[src/rtl/phy_tx_lane_serializer.sv]
// NUM_LANES-to-1 word serializer for the PHY transmit path: captures a lane bank per frame, emits lane 0 first.
// Optional macro IDLE_FILL_EN: invalid lane slots drive IDLE_SYM on data_out instead of the raw held word.
module phy_tx_lane_serializer #(
   parameter int NUM_LANES = 4,
   parameter int DATA_W    = 8,
   parameter int SEL_W     = (NUM_LANES > 1) ? $clog2(NUM_LANES) : 1
`ifdef IDLE_FILL_EN
   ,
   parameter logic [DATA_W-1:0] IDLE_SYM = DATA_W'(8'hBC)
`endif
) (
   input  logic                        clk_4f,
   input  logic                        reset,
   input  logic                        enable,
   input  logic [NUM_LANES*DATA_W-1:0] data_in,
   input  logic [NUM_LANES-1:0]        valid_in,
   output logic                        load,
   output logic [DATA_W-1:0]           data_out,
   output logic                        valid_out,
   output logic [SEL_W-1:0]            lane_out,
   output logic                        frame_start
);

   // Handshake: valid_out qualifies data_out for exactly the cycle it is high. There is no
   // backpressure; enable is the only flow control and pausing drops valid_out to 0.

   logic [SEL_W-1:0]                  sel;
   logic [NUM_LANES-1:0][DATA_W-1:0]  hold_d;
   logic [NUM_LANES-1:0]              hold_v;
   logic                              last_slot;
   logic [DATA_W-1:0]                 cur_d;
   logic                              cur_v;
   logic [DATA_W-1:0]                 next_d;

   assign last_slot = (sel == SEL_W'(NUM_LANES - 1));
   assign load      = enable & ~reset & last_slot;

   // Explicit slot mux so a non-power-of-two lane count never indexes past the bank.
   always_comb begin
      cur_d = '0;
      cur_v = 1'b0;
      for (int k = 0; k < NUM_LANES; k++) begin
         if (sel == SEL_W'(k)) begin
            cur_d = hold_d[k];
            cur_v = hold_v[k];
         end
      end
   end

`ifdef IDLE_FILL_EN
   assign next_d = cur_v ? cur_d : IDLE_SYM;
`else
   assign next_d = cur_d;
`endif

   always_ff @(posedge clk_4f) begin
      if (reset) begin
         sel         <= '0;
         hold_d      <= '0;
         hold_v      <= '0;
         data_out    <= '0;
         valid_out   <= 1'b0;
         lane_out    <= '0;
         frame_start <= 1'b0;
      end else if (enable) begin
         // Output reads the old bank; the capture below lands on the same edge.
         data_out    <= next_d;
         valid_out   <= cur_v;
         lane_out    <= sel;
         frame_start <= (sel == '0);
         sel         <= last_slot ? '0 : sel + SEL_W'(1);
         if (load) begin
            hold_d <= data_in;
            hold_v <= valid_in;
         end
      end else begin
         valid_out   <= 1'b0;
         frame_start <= 1'b0;
      end
   end

endmodule

[config.mk]
export PLATFORM = ihp-sg13g2
export DESIGN_NAME = phy_tx_lane_serializer
export DESIGN_NICKNAME = d
export VERILOG_FILES = /design/src/rtl/phy_tx_lane_serializer.sv
export SDC_FILE = /design/constraint.sdc
export NUM_CORES = 1
export LEC_CHECK = 0
export BUFFER_PORTS_ARGS = -buffer_cell sg13g2_buf_2
export CAP_MARGIN = 20
export CORE_MARGIN = 25
export CORE_UTILIZATION = 59
export DETAILED_ROUTE_END_ITERATION = 8
export PLACE_DENSITY = 0.95
export SLEW_MARGIN = 5
export SYNTH_ARGS = -nofsm -noshare
export SYNTH_HDL_FRONTEND = slang
export SYNTH_SLANG_ARGS = --single-unit
[constraint.sdc]
create_clock -name clk_4f -period 2.5 [get_ports clk_4f]
set_input_delay 0.5 -clock clk_4f [delete_from_list [all_inputs] [get_ports clk_4f]]
set_output_delay 0.5 -clock clk_4f [all_outputs]
set_load 0.02 [all_outputs]
After elaboration in Yosys (flattened, before gate mapping)
Index checks and enable logic that the tools add are counted.
Widths: inputs -> output; s select.
{"block": "totals", "reg_bits": 50, "latch_bits": 0, "mem_bits_rw": 0, "mem_bits_ro": 0, "in_bits": 39, "out_inout_bits": 13, "elab_cells": 30, "memories": 0}
{"block": "classes", "add_sub_neg": 1, "n_mul": 0, "div": 0, "order_cmp": 0, "n_eq_ne": 3, "shifts": 0, "muxes": 9, "bitwise_logic": 4, "reduce_logical": 3}
{"operator": "$mux 8", "count": 4}
{"operator": "$eq 2x2->1 const B", "count": 2}
{"operator": "$mux 1", "count": 4}
{"operator": "$add 2x1->2 const B", "count": 1}
{"operator": "$and 1x1->1", "count": 2}
{"operator": "$eq 2x1->1 const B", "count": 1}
{"operator": "$logic_not 2->1", "count": 1}
{"operator": "$mux 2", "count": 1}
{"operator": "$not 1->1", "count": 2}
{"operator": "$reduce_and 2->1", "count": 1}
{"operator": "$reduce_or 2->1", "count": 1}

Logic depth before layout (Yosys ltp)
Gate-level depths: netlist of the first run.
{"block": "depth", "word_depth": 5, "depth_mapped": 5}

Least setup slack after synthesis of the first run
No wires, ideal clock.
{"block": "synth_timing", "path_kind": "input port to output port", "startpoint": "input reset", "endpoint": "output load", "arrival_ns": 1.023, "required_time_ns": 2.000, "slack_ns": 0.977, "path_stages": 4, "n_path_buf": 3, "path_cell_list": "buf_1 buf_1 buf_2 nor2_1"}
{"block": "synth_between", "elab_chain_len": 3}
{"item": "from (decl)", "line_no": "13", "text": "input logic reset,"}
{"item": "$not 1->1", "line_no": "36", "text": "assign load = enable & ~reset & last_slot;"}
{"item": "$and 1x1->1 (2 in series)", "line_no": "36"}
{"item": "to (decl)", "line_no": "17", "text": "output logic load,"}
Every way passes these cells.

Worst setup path after layout of the first run
{"block": "layout_timing", "startpoint": "register sel[1]", "endpoint": "output load"}
{"block": "layout_between", "elab_chain_len": 2}
{"item": "from (decl)", "line_no": "27", "text": "logic [SEL_W-1:0] sel;"}
{"item": "from (signal assigned)", "line_no": "71", "text": "sel <= last_slot ? '0 : sel + SEL_W'(1);"}
{"item": "$eq 2x2->1", "line_no": "35", "text": "assign last_slot = (sel == SEL_W'(NUM_LANES - 1));"}
{"item": "$and 1x1->1", "line_no": "36"}
Every way passes these cells.

==> results of run 1 <==
-- synthesized netlist by cell type, drive strengths merged --
cell    number  area (um2)
nor2        12       87.09
nand2        2       14.52
xor2         1       14.52
mux4         9       342.9
inv         36       196.0
a21oi       10       90.72
a21o        36       457.2
xnor2        1       14.52
nor2b       10       90.72
buf         18       205.0
nor3        36       326.6
dfrbpq      50        2449
nand3        1       9.072
nand2b       2       18.14
and2         2       18.14
tiehi        1       7.258
-- final timing paths --
kind / to / slack [ps] / depth (start not counted)
worst min-delay path: lane_out[0]$_SDFFE_PP0P_ / 310 / 2
worst max register to register: hold_d[5]$_SDFFE_PP0P_ / 980 / 6
worst max-delay path: load / 900 / 3
worst min register to register: lane_out[0]$_SDFFE_PP0P_ / 310 / 2
-- registers in the layout, indices dropped and copies added, names as in the netlist --
name,flops
hold_d,32
data_out,8
hold_v,4
lane_out,2
sel,2
frame_start,1
valid_out,1
-- layout make-up --
class	instances	area share
clock inverter	6	0.006188
sequential	50	0.4641
timing repair buffer	73	0.1179
clock buffer	9	0.02475
inverter	36	0.03713
multi-input combinational	122	0.2812
tie	50	0.06875
-- layer usage --
metal   global-route usage  share of wire  wire length [um]
Metal2              0.1646           0.58              4566
Metal3             0.09041           0.41              3215
Metal5                   0              0                 0
Metal4                   0         0.0077                60
-- stage by stage --
stage,hold slack [ps],total power (W),util,setup slack [ps],cells
final,311.3,0.001523,0.7470,903.3,346
after global routing,326.7,0.001571,0.7470,779.4,346
after CTS,311.9,0.001529,0.7470,866.6,346
after detailed placement,296.0,0.001223,0.7239,753.5,331
after global placement,293.0,0.001220,0.7239,844.0,331
after floorplan,290.9,0.001190,-,977.2,276
-- kinds of logic (layout without fill, tap and decap cells) --
family                    Yosys count  after routing  synth area share
AOI/OAI and AO/OA                  46             46            0.1262
xor gates and xnor gates            2              2          0.006686
buffers and inverters              54            124           0.09235
DFF                                50             50            0.5641
muxes                               9              9           0.07898
other                               1             50          0.001672
and+or+nand+nor                    65             65            0.1300
-- worst register-to-register path, stage delays in order, from the launching register on --
cell and delay, ps:
dfrbpq_1 330, nand3_1 290, nor2b_1 170, buf_1 150, buf_1 170, buf_1 160
a21o_1 150
-- report_power, final --
part | switching (W) | internal [W]
clock | 0.000173 | 0.000140
sequential | 0.00000837 | 0.00109
combinational | 0.0000499 | 0.0000583
==> summary.md, run 1 <==
| Metric | Value |
|---|---|
| Outcome | `finished, final reports clean` |
| Post-CTS Setup Repair Bufs | `0` |
| Ratio of cells with drive above 1 in the final layout | `0.1734` |
| Vias in the first global route | `1877` |
| Number of synthesized register bits | `50` |
| Slew Viols, Final | `0` |
| Total GRT Usage | `0.06159` |
| Post-route DRC | `0` |
| Commonest non-fill, non-tap cell in the layout | `buf_2` |
| CTS sink cnt | `50` |
| Worst vdd ir | `1.636 mV` |
| Setup CP Type | `register to primary output` |
| Critical path's slowest cell | `dfrbpq_1` |
| Syn_area_per_cell | `19.13 um2` |
| Std-Cell Rows | `22` |
| Total gr overflow | `0` |
| Placeable Area | `between 7000 and 8000 um2` |
| CTS tree | `built` |
| Final ANT Viol Nets | `0` |
| Max-slew headroom | `0.8912` |
| RD Place Congestion | `just over 0.5` |
| Yosys cell types | `18` |
| Detailed Route Iter0 Violations | `~110` |
| Reg area | `~2400 um2` |
| CTS clk-pin slew, worst paths | `around 50 ps` |
| Wirelength per Cell | `around 23 um` |
| Starting density of the core | `0.6145` |
| Final Hold Fails | `0` |
| Initial antenna violation count | `0` |
| Tcrit/Tclk final | `0.6387` |
| Post-CTS Hold Buffers | `0` |
| Port Buffers | `51` |
| Max cap viols | `0` |
| Worst Setup Start Kind | `register` |
| Min-delay worst type | `register to register` |
| Pwr dens | `288.5 nW/um2` |
| Vias per cell | `5.101` |
| Design area | `5278 um2` |
| # H-tree levels | `3` |
| Largest net degree at the start of global routing | `9` |
| Final setup fails | `0` |
| Multi-input logic area | `1484 um2` |
| Synthesis-to-finish area growth | `21.56%` |
| Largest fanout on the critical path | `8` |
| Clock skew | `~6.6 ps` |
| Max-fanout violation count | `0` |
| Crit path cell chain | `nand3_1 > nor2_1 > buf_2` |
| Max incr delay on CP | `roughly 330 ps` |
| Worst-skew pair later-pin latency | `approximately 240 ps` |
| Vias | `1765` |
| Hold_sp | `lane_out[0]$_SDFFE_PP0P_` |
| Ant. Diodes | `0` |
| Commonest non-fill, non-tap cells in the layout | `51 x buf_2, 50 x dfrbpq_1, 50 x tiehi` |
| Post-CTS sizing | `0` |
| Cell Area, Synth | `4342 um2` |
| Post-synthesis sequential area ratio | `0.5641` |
| Fill count | `314` |
| Total negative slack | `0 ps` |
| Worst Path Buf+Inv | `1` |
| Static leakage | `137.6 nW` |
| Routed WL | `7842 um` |
| Die Y-Extent | `135.8 um` |
| Post-DP Area | `5115 um2` |
| Nets@finish | `around 380` |
| Clock tree buffer depth | `2` |
| CP required | `2000 ps` |
| Drt first pass iters | `4` |
| CP arrival | `1100 ps` |
| Worst reg2reg path startpoint | `sel[1]$_SDFFE_PP0P_` |
| Hpwl dp | `6391 um` |
| Root buffer cell | `buf_4` |
| Final min period | `1597 ps` |
| CP top delay family | `simple AND/OR/NAND/NOR gates` |
| Yosys warns | `1` |
| Wire length of the first global-routing pass | `12150 um` |
| Die Wd | `135.8 um` |
| Synth Instances | `227` |
| # IOs | `52` |
| CTS buffer count | `9` |
| N_taps | `0` |
| Die ar. | `18440 um2` |
| RSZ-0062 raised after global routing | `false` |
| Critical Path End Type | `primary output` |
| FMAX | `0.6263 GHz` |
| Crit. Startpoint | `sel[1]$_SDFFE_PP0P_` |
| Worst Max-Slew Pin Slew | `272.8 ps` |
No activity file was read; power rests on OpenSTA's default activity.
==> run 2: changes to the inputs <==
ABC_AREA = 1   (was not set)
CORE_UTILIZATION = 50   (was 59)
PLACE_DENSITY = 0.9   (was 0.95)
clock period = 1.35 ns   (was 2.5 ns; I/O delays follow)
==> run 2 against run 1 <==
Routed wire length rose by 7.7%. Via count rose by 9.2%. Highest routed layer unchanged. Critical endpoint unchanged. Register-to-register slack got worse by 780 ps.
==> summary.md, run 2 <==
| Metric | Value |
|---|---|
| Worst-skew pair later-pin latency | `230 ps` |
| Vias in the first global route | `2022` |
| Crit path cell chain | `inv_4 > nor3_2 > buf_8 > buf_2` |
| Placeable Area | `approximately 8500 um2` |
| CTS tree | `built` |
| RSZ-0062 raised after global routing | `false` |
| Static leakage | `226.3 nW` |
| Die Y-Extent | `144.3 um` |
| Number of synthesized register bits | `50` |
| Die Wd | `144.3 um` |
| Final min period | `1199 ps` |
| Vias | `1927` |
| Tcrit/Tclk final | `0.8883` |
| Post-synthesis sequential area ratio | `0.5506` |
| Min-delay worst type | `primary input to register` |
| Post-CTS Hold Buffers | `0` |
| Max-fanout violation count | `0` |
| Largest fanout on the critical path | `7` |
| Worst Path Buf+Inv | `3` |
| DP Worst Slack | `141.6 ps` |
| Hold Path End | `hold_d[20]$_SDFFE_PP0P_` |
| Worst reg2reg path startpoint | `sel[0]$_SDFFE_PP0P_` |
| Synth Instances | `273` |
| Commonest non-fill, non-tap cells in the layout | `57 x nand2_1, 53 x buf_2, 50 x dfrbpq_1, 50 x tiehi, 49 x inv_1` |
| Setup WS post-layout | `150.8 ps` |
| Top cells by count, synth | `57 x nand2_1, 50 x dfrbpq_1, 46 x o21ai_1` |
| Ant. Diodes | `0` |
| Die ar. | `about 21000 um2` |
| Final Hold Fails | `0` |
| Reg with most FFs | `hold_d` |
| Initial antenna violation count | `0` |
| Max-slew headroom | `0.9217` |
| Synthesis-to-finish area growth | `17.25%` |
| CTS buffer count | `9` |
| Worst vdd ir | `7.874 mV` |
| Nets@finish | `428` |
| Commonest non-fill, non-tap cell in the layout | `nand2_1` |
| Routed WL | `8447 um` |
| CTS clk-pin slew, worst paths | `50 ps` |
| FMAX | `0.8339 GHz` |
| # IOs | `52` |
| Drt first pass iters | `4` |
| Ratio of cells with drive above 1 in the final layout | `0.1781` |
| Std-Cell Rows | `24` |
| N_taps | `0` |
| Yosys warns | `1` |
| Yosys cell types | `18` |
| Max cap viols | `0` |
| Post-route DRC | `0` |
| Max reg flops | `32` |
| Hold_sp | `data_in[20]` |
| Worst hold stages | `3` |
| Final ANT Viol Nets | `0` |
| Largest registers | `hold_d (32), data_out (8), hold_v (4)` |
| CP arrival | `approximately 930 ps` |
| Worst Max-Slew Pin Slew | `196.3 ps` |
| Area leader, netlist | `dfrbpq_1` |
| Largest net degree at the start of global routing | `9` |
| Port Buffers | `just over 50` |
| Cell Area, Synth | `4449 um2` |
| Starting density of the core | `0.5239` |
| Setup CP Type | `register to primary output` |
| Final setup fails | `0` |
| Post-CTS Setup Repair Bufs | `0` |
| Slew Viols, Final | `0` |
| Detailed Route Iter0 Violations | `129` |
| Total negative slack | `0 ps` |
| # H-tree levels | `3` |
| Hpwl dp | `6985 um` |
| Tot Pwr | `0.002806 W` |
| Wirelength per Cell | `21.49 um` |
| Critical path's slowest cell | `dfrbpq_1` |
| Syn_area_per_cell | `16.30 um2` |
| Max incr delay on CP | `300 ps` |
| Most used flip-flop cell after synthesis | `dfrbpq_1` |
| Fill count | `460` |
| Total gr overflow | `0` |
| R2R depth | `5` |
| CP required | `approximately 1100 ps` |
| Post-CTS sizing | `0` |
| Outcome | `finished, final reports clean` |
| Top-count cell post-synth | `nand2_1` |
| Wire length of the first global-routing pass | `between 10000 and 15000 um` |
| Critical Path End Type | `primary output` |
| RD Place Congestion | `0.5022` |
| CP top delay family | `flip-flops` |
| Reg2reg end | `hold_d[9]$_SDFFE_PP0P_` |
| Reg area | `2449 um2` |
| CTS sink cnt | `50` |
| Yosys top cell area share | `0.5506` |
| R2r setup slk | `200 ps` |
| Pwr dens | `approximately 540 nW/um2` |
| Multi-input logic area | `1354 um2` |
| Clock tree buffer depth | `2` |
| Area contributors post-synth | `dfrbpq_1 55%, o21ai_1 9.4%, nand2_1 9.3%, inv_1 5.3%, nand3_1 4.5%` |
| Total GRT Usage | `0.05756` |
| Worst Setup Start Kind | `register` |
| Clock skew | `approximately 4.3 ps` |
| Vias per cell | `4.903` |
| Root buffer cell | `buf_4` |
run 2: through the flow:
step | util | cells | instance area (um2) | hold WS (ps)
global placement | 0.5951 | 378 | 5053 | 288.4
global route | 0.6143 | 393 | 5216 | 169.6
detailed placement | 0.5951 | 378 | 5053 | 291.4
CTS | 0.6143 | 393 | 5216 | 177.8
finish | 0.6143 | 393 | 5216 | 195.3
floorplan | - | 322 | 4805 | 276.2
run 2: worst reg2reg max path, stage by stage (launching register included):
cell	delay, ps
dfrbpq_1	300
nand2_2	120
o21ai_1	150
buf_2	160
buf_1	200
o21ai_1	100
run 2: how the worst max path moves through the flow:
stage | start | endpoint | slack (ps) | depth (start not counted)
floorplan | enable | load | 410 | 5
global placement | reset | hold_d[12]$_SDFFE_PP0P_ | 200 | 8
detailed placement | reset | hold_d[13]$_SDFFE_PP0P_ | 140 | 8
CTS | sel[0]$_SDFFE_PP0P_ | load | 140 | 4
global route | sel[0]$_SDFFE_PP0P_ | hold_d[24]$_SDFFE_PP0P_ | 80 | 5
finish | sel[0]$_SDFFE_PP0P_ | load | 150 | 4
run 2: logic make-up after synthesis:
kind of cell	Yosys count	share of synthesized area
simple gates	107	0.1921
other cells	1	0.001631
buf+inv	60	0.1436
flops	50	0.5506
compound gates	55	0.1122
run 2: where the power goes:
part	internal [W]	switching, W
clock	0.000259	0.000323
sequential	0.00203	0.0000145
combinational	0.0000649	0.000111
total	0.00236	0.000448
run 2: area by class of cell:
cell class | count | share of cell area
clock buffer | 9 | 0.02504
clock inverter | 6 | 0.006261
inverter | 46 | 0.05113
multi-input combinational | 162 | 0.2595
sequential | 50 | 0.4696
tie | 50 | 0.06957
timing repair buffer | 70 | 0.1190
run 2: routing by layer:
layer	share of wire	routed length, um	GRT usage
Metal5	0	0	0
Metal4	0.020	166	0
Metal2	0.55	4664	0.1504
Metal3	0.43	3616	0.08712
==> run 3: changes to the inputs <==
SETUP_SLACK_MARGIN = 0.2   (was not set)
==> run 3 against run 2 <==
Final area up 1.6%. Highest routed layer is now Metal5. Register-to-register slack better by 50 ps. Clock-buffer cell count unchanged. Sequential share of layout area down 0.69 points. Hold slack worse by 2.9 ps.
==> summary.md, run 3 (same netlist as run 2, synthesis figures left out) <==
| Metric | Value |
|---|---|
| Outcome | `finished, final reports clean` |
| Setup CP Type | `primary input to register` |
| Crit. Startpoint | `reset` |
| Commonest non-fill, non-tap cells in the layout | `57 x nand2_1, 56 x buf_2, 50 x tiehi` |
| R2r setup slk | `250 ps` |
| Worst-skew pair later-pin latency | `240 ps` |
| Vias per cell | `between 4 and 5` |
| WHS | `192.4 ps` |
| Total gr overflow | `0` |
| # H-tree levels | `3` |
| Hold Path End | `hold_d[20]$_SDFFE_PP0P_` |
| Max-slew headroom | `0.9255` |
| Worst reg2reg path startpoint | `sel[0]$_SDFFE_PP0P_` |
| Max reg flops | `32` |
| CTS clk-pin slew, worst paths | `roughly 50 ps` |
| Worst vdd ir | `between 7 and 8 mV` |
| Die Y-Extent | `144.3 um` |
| # IOs | `between 50 and 60` |
| Critical Path End Type | `register` |
| Ratio of cells with drive above 1 in the final layout | `0.1930` |
| Starting density of the core | `0.5239` |
| Detailed Route Iter0 Violations | `120` |
| WL Metal2 | `about 4800 um` |
| Clock tree buffer depth | `2` |
| Wirelength per Cell | `21.74 um` |
| Placeable Area | `8491 um2` |
| Max cap viols | `0` |
| Worst Max-Slew Pin Slew | `between 150 and 200 ps` |
| Static leakage | `223.4 nW` |
| Slew Viols, Final | `0` |
| Largest net degree at the start of global routing | `9` |
| Std-Cell Rows | `24` |
| Routed WL | `just under 9000 um` |
| R2R depth | `7` |
| Total negative slack | `0 ps` |
| Drt first pass iters | `4` |
| Commonest non-fill, non-tap cell in the layout | `nand2_1` |
| CP arrival | `around 1200 ps` |
| Critical path's slowest cell | `buf_1` |
| Die ar. | `between 20000 and 25000 um2` |
| Worst Path Buf+Inv | `5` |
| Fin util | `0.6244` |
| CTS buffer count | `9` |
| CTS tree | `built` |
| Total GRT Usage | `0.05789` |
| Final setup fails | `0` |
| Metal4 WL | `220 um` |
| Reg2reg end | `hold_v[2]$_SDFFE_PP0P_` |
| Die Wd | `about 140 um` |
| Post-route DRC | `0` |
| Max-fanout violation count | `0` |
| Worst Setup Start Kind | `primary input` |
| Max incr delay on CP | `190 ps` |
| Hpwl dp | `6985 um` |
| Ant. Diodes | `0` |
| Final Hold Fails | `0` |
| Min-delay worst type | `primary input to register` |
| CTS sink cnt | `50` |
| Clock skew | `5.418 ps` |
| Nets@finish | `434` |
| Wire length of the first global-routing pass | `13440 um` |
| Largest registers | `hold_d (32), data_out (8), hold_v (4)` |
| Most frequent CP cell | `buf_1` |
| Largest fanout on the critical path | `8` |
| Root buffer cell | `buf_4` |
| Vias in the first global route | `a little over 2000` |
| N_taps | `0` |
| Worst hold stages | `3` |
| Synthesis-to-finish area growth | `19.17%` |
| FMAX | `between 0.9 and 1 GHz` |
| Tcrit/Tclk final | `0.8206` |
| Final ANT Viol Nets | `0` |
| Vias | `1981` |
| RD Place Congestion | `around 0.5` |
| Crit path cell chain | `buf_2 > inv_4 > nand2_2 > nor3_2 > buf_8 > buf_1 > buf_1 > nand2_1 > o21ai_1` |
| Reg with most FFs | `hold_d` |
| Port Buffers | `51` |
| Fill count | `454` |
| Final min period | `between 1000 and 1500 ps` |
| Hold_sp | `data_in[20]` |
| Metal3 wire len | `3633 um` |
| Pwr dens | `532.9 nW/um2` |
| CP top delay family | `buffers and inverters` |
| RSZ-0062 raised after global routing | `true` |
| Initial antenna violation count | `0` |
| Top sig layer | `Metal5` |
| CP required | `1450 ps` |
## run 3: timing repair
action,in CTS,in global routing
setup buffers,4,2
hold buffers,0,0
gates resized for setup,2,4
hold endpoints to repair,0,0
pin swaps,0,2
endpoints found under the setup margin,1,19
cloned,0,0
## run 3: area by class of cell
cell class,count,area (um2),area share
flip-flops and latches,50,2453,0.4627
multi-input cells,162,1354,0.2553
repair buffers,76,702.2,0.1324
tie cells,50,362.9,0.06845
inverters,46,266.7,0.05031
clock buffers,9,130.6,0.02464
clock inverters,6,32.66,0.006160
## run 3: worst max path at each step
stage | to | slack [ps] | cells past startpoint
floorplan | load | 410 | 5
global placement | hold_d[12]$_SDFFE_PP0P_ | 200 | 8
detailed placement | hold_d[13]$_SDFFE_PP0P_ | 140 | 8
CTS | load | 230 | 4
global route | hold_d[24]$_SDFFE_PP0P_ | 170 | 6
finish | hold_v[2]$_SDFFE_PP0P_ | 240 | 9
## run 3: worst register-to-register path, stage delays in order (launching register included)
cell and delay (ps):
dfrbpq_2 220, inv_4 30, nor3_2 130, buf_8 110, buf_1 130, buf_1 190
nand2_1 100, o21ai_1 60
## run 3: where the power goes
part           internal [W]  switching [W]  total [W]
sequential          0.00204      0.0000123    0.00205
clock              0.000259       0.000326   0.000586
combinational     0.0000752       0.000117   0.000192
total               0.00237       0.000456    0.00283
## run 3: per-layer routing
metal | GRT usage | vias up
Metal5 | 0 | -
Metal4 | 0 | 2
Metal3 | 0.08844 | 35
Metal2 | 0.1502 | 848
Metal1 | - | 1096
## run 3: stage by stage
stage / power, W / setup WS, ps / cell area (um2) / cells
6_report: 0.002825 / 242.2 / 5302 / 399
5_1_grt: 0.002923 / 171.2 / 5302 / 399
4_1_cts: 0.002835 / 227.6 / 5253 / 397
3_5_place_dp: 0.002250 / 141.6 / 5053 / 378
3_3_place_gp: 0.002244 / 201.1 / 5053 / 378
2_1_floorplan: 0.002204 / 409.7 / 4805 / 322
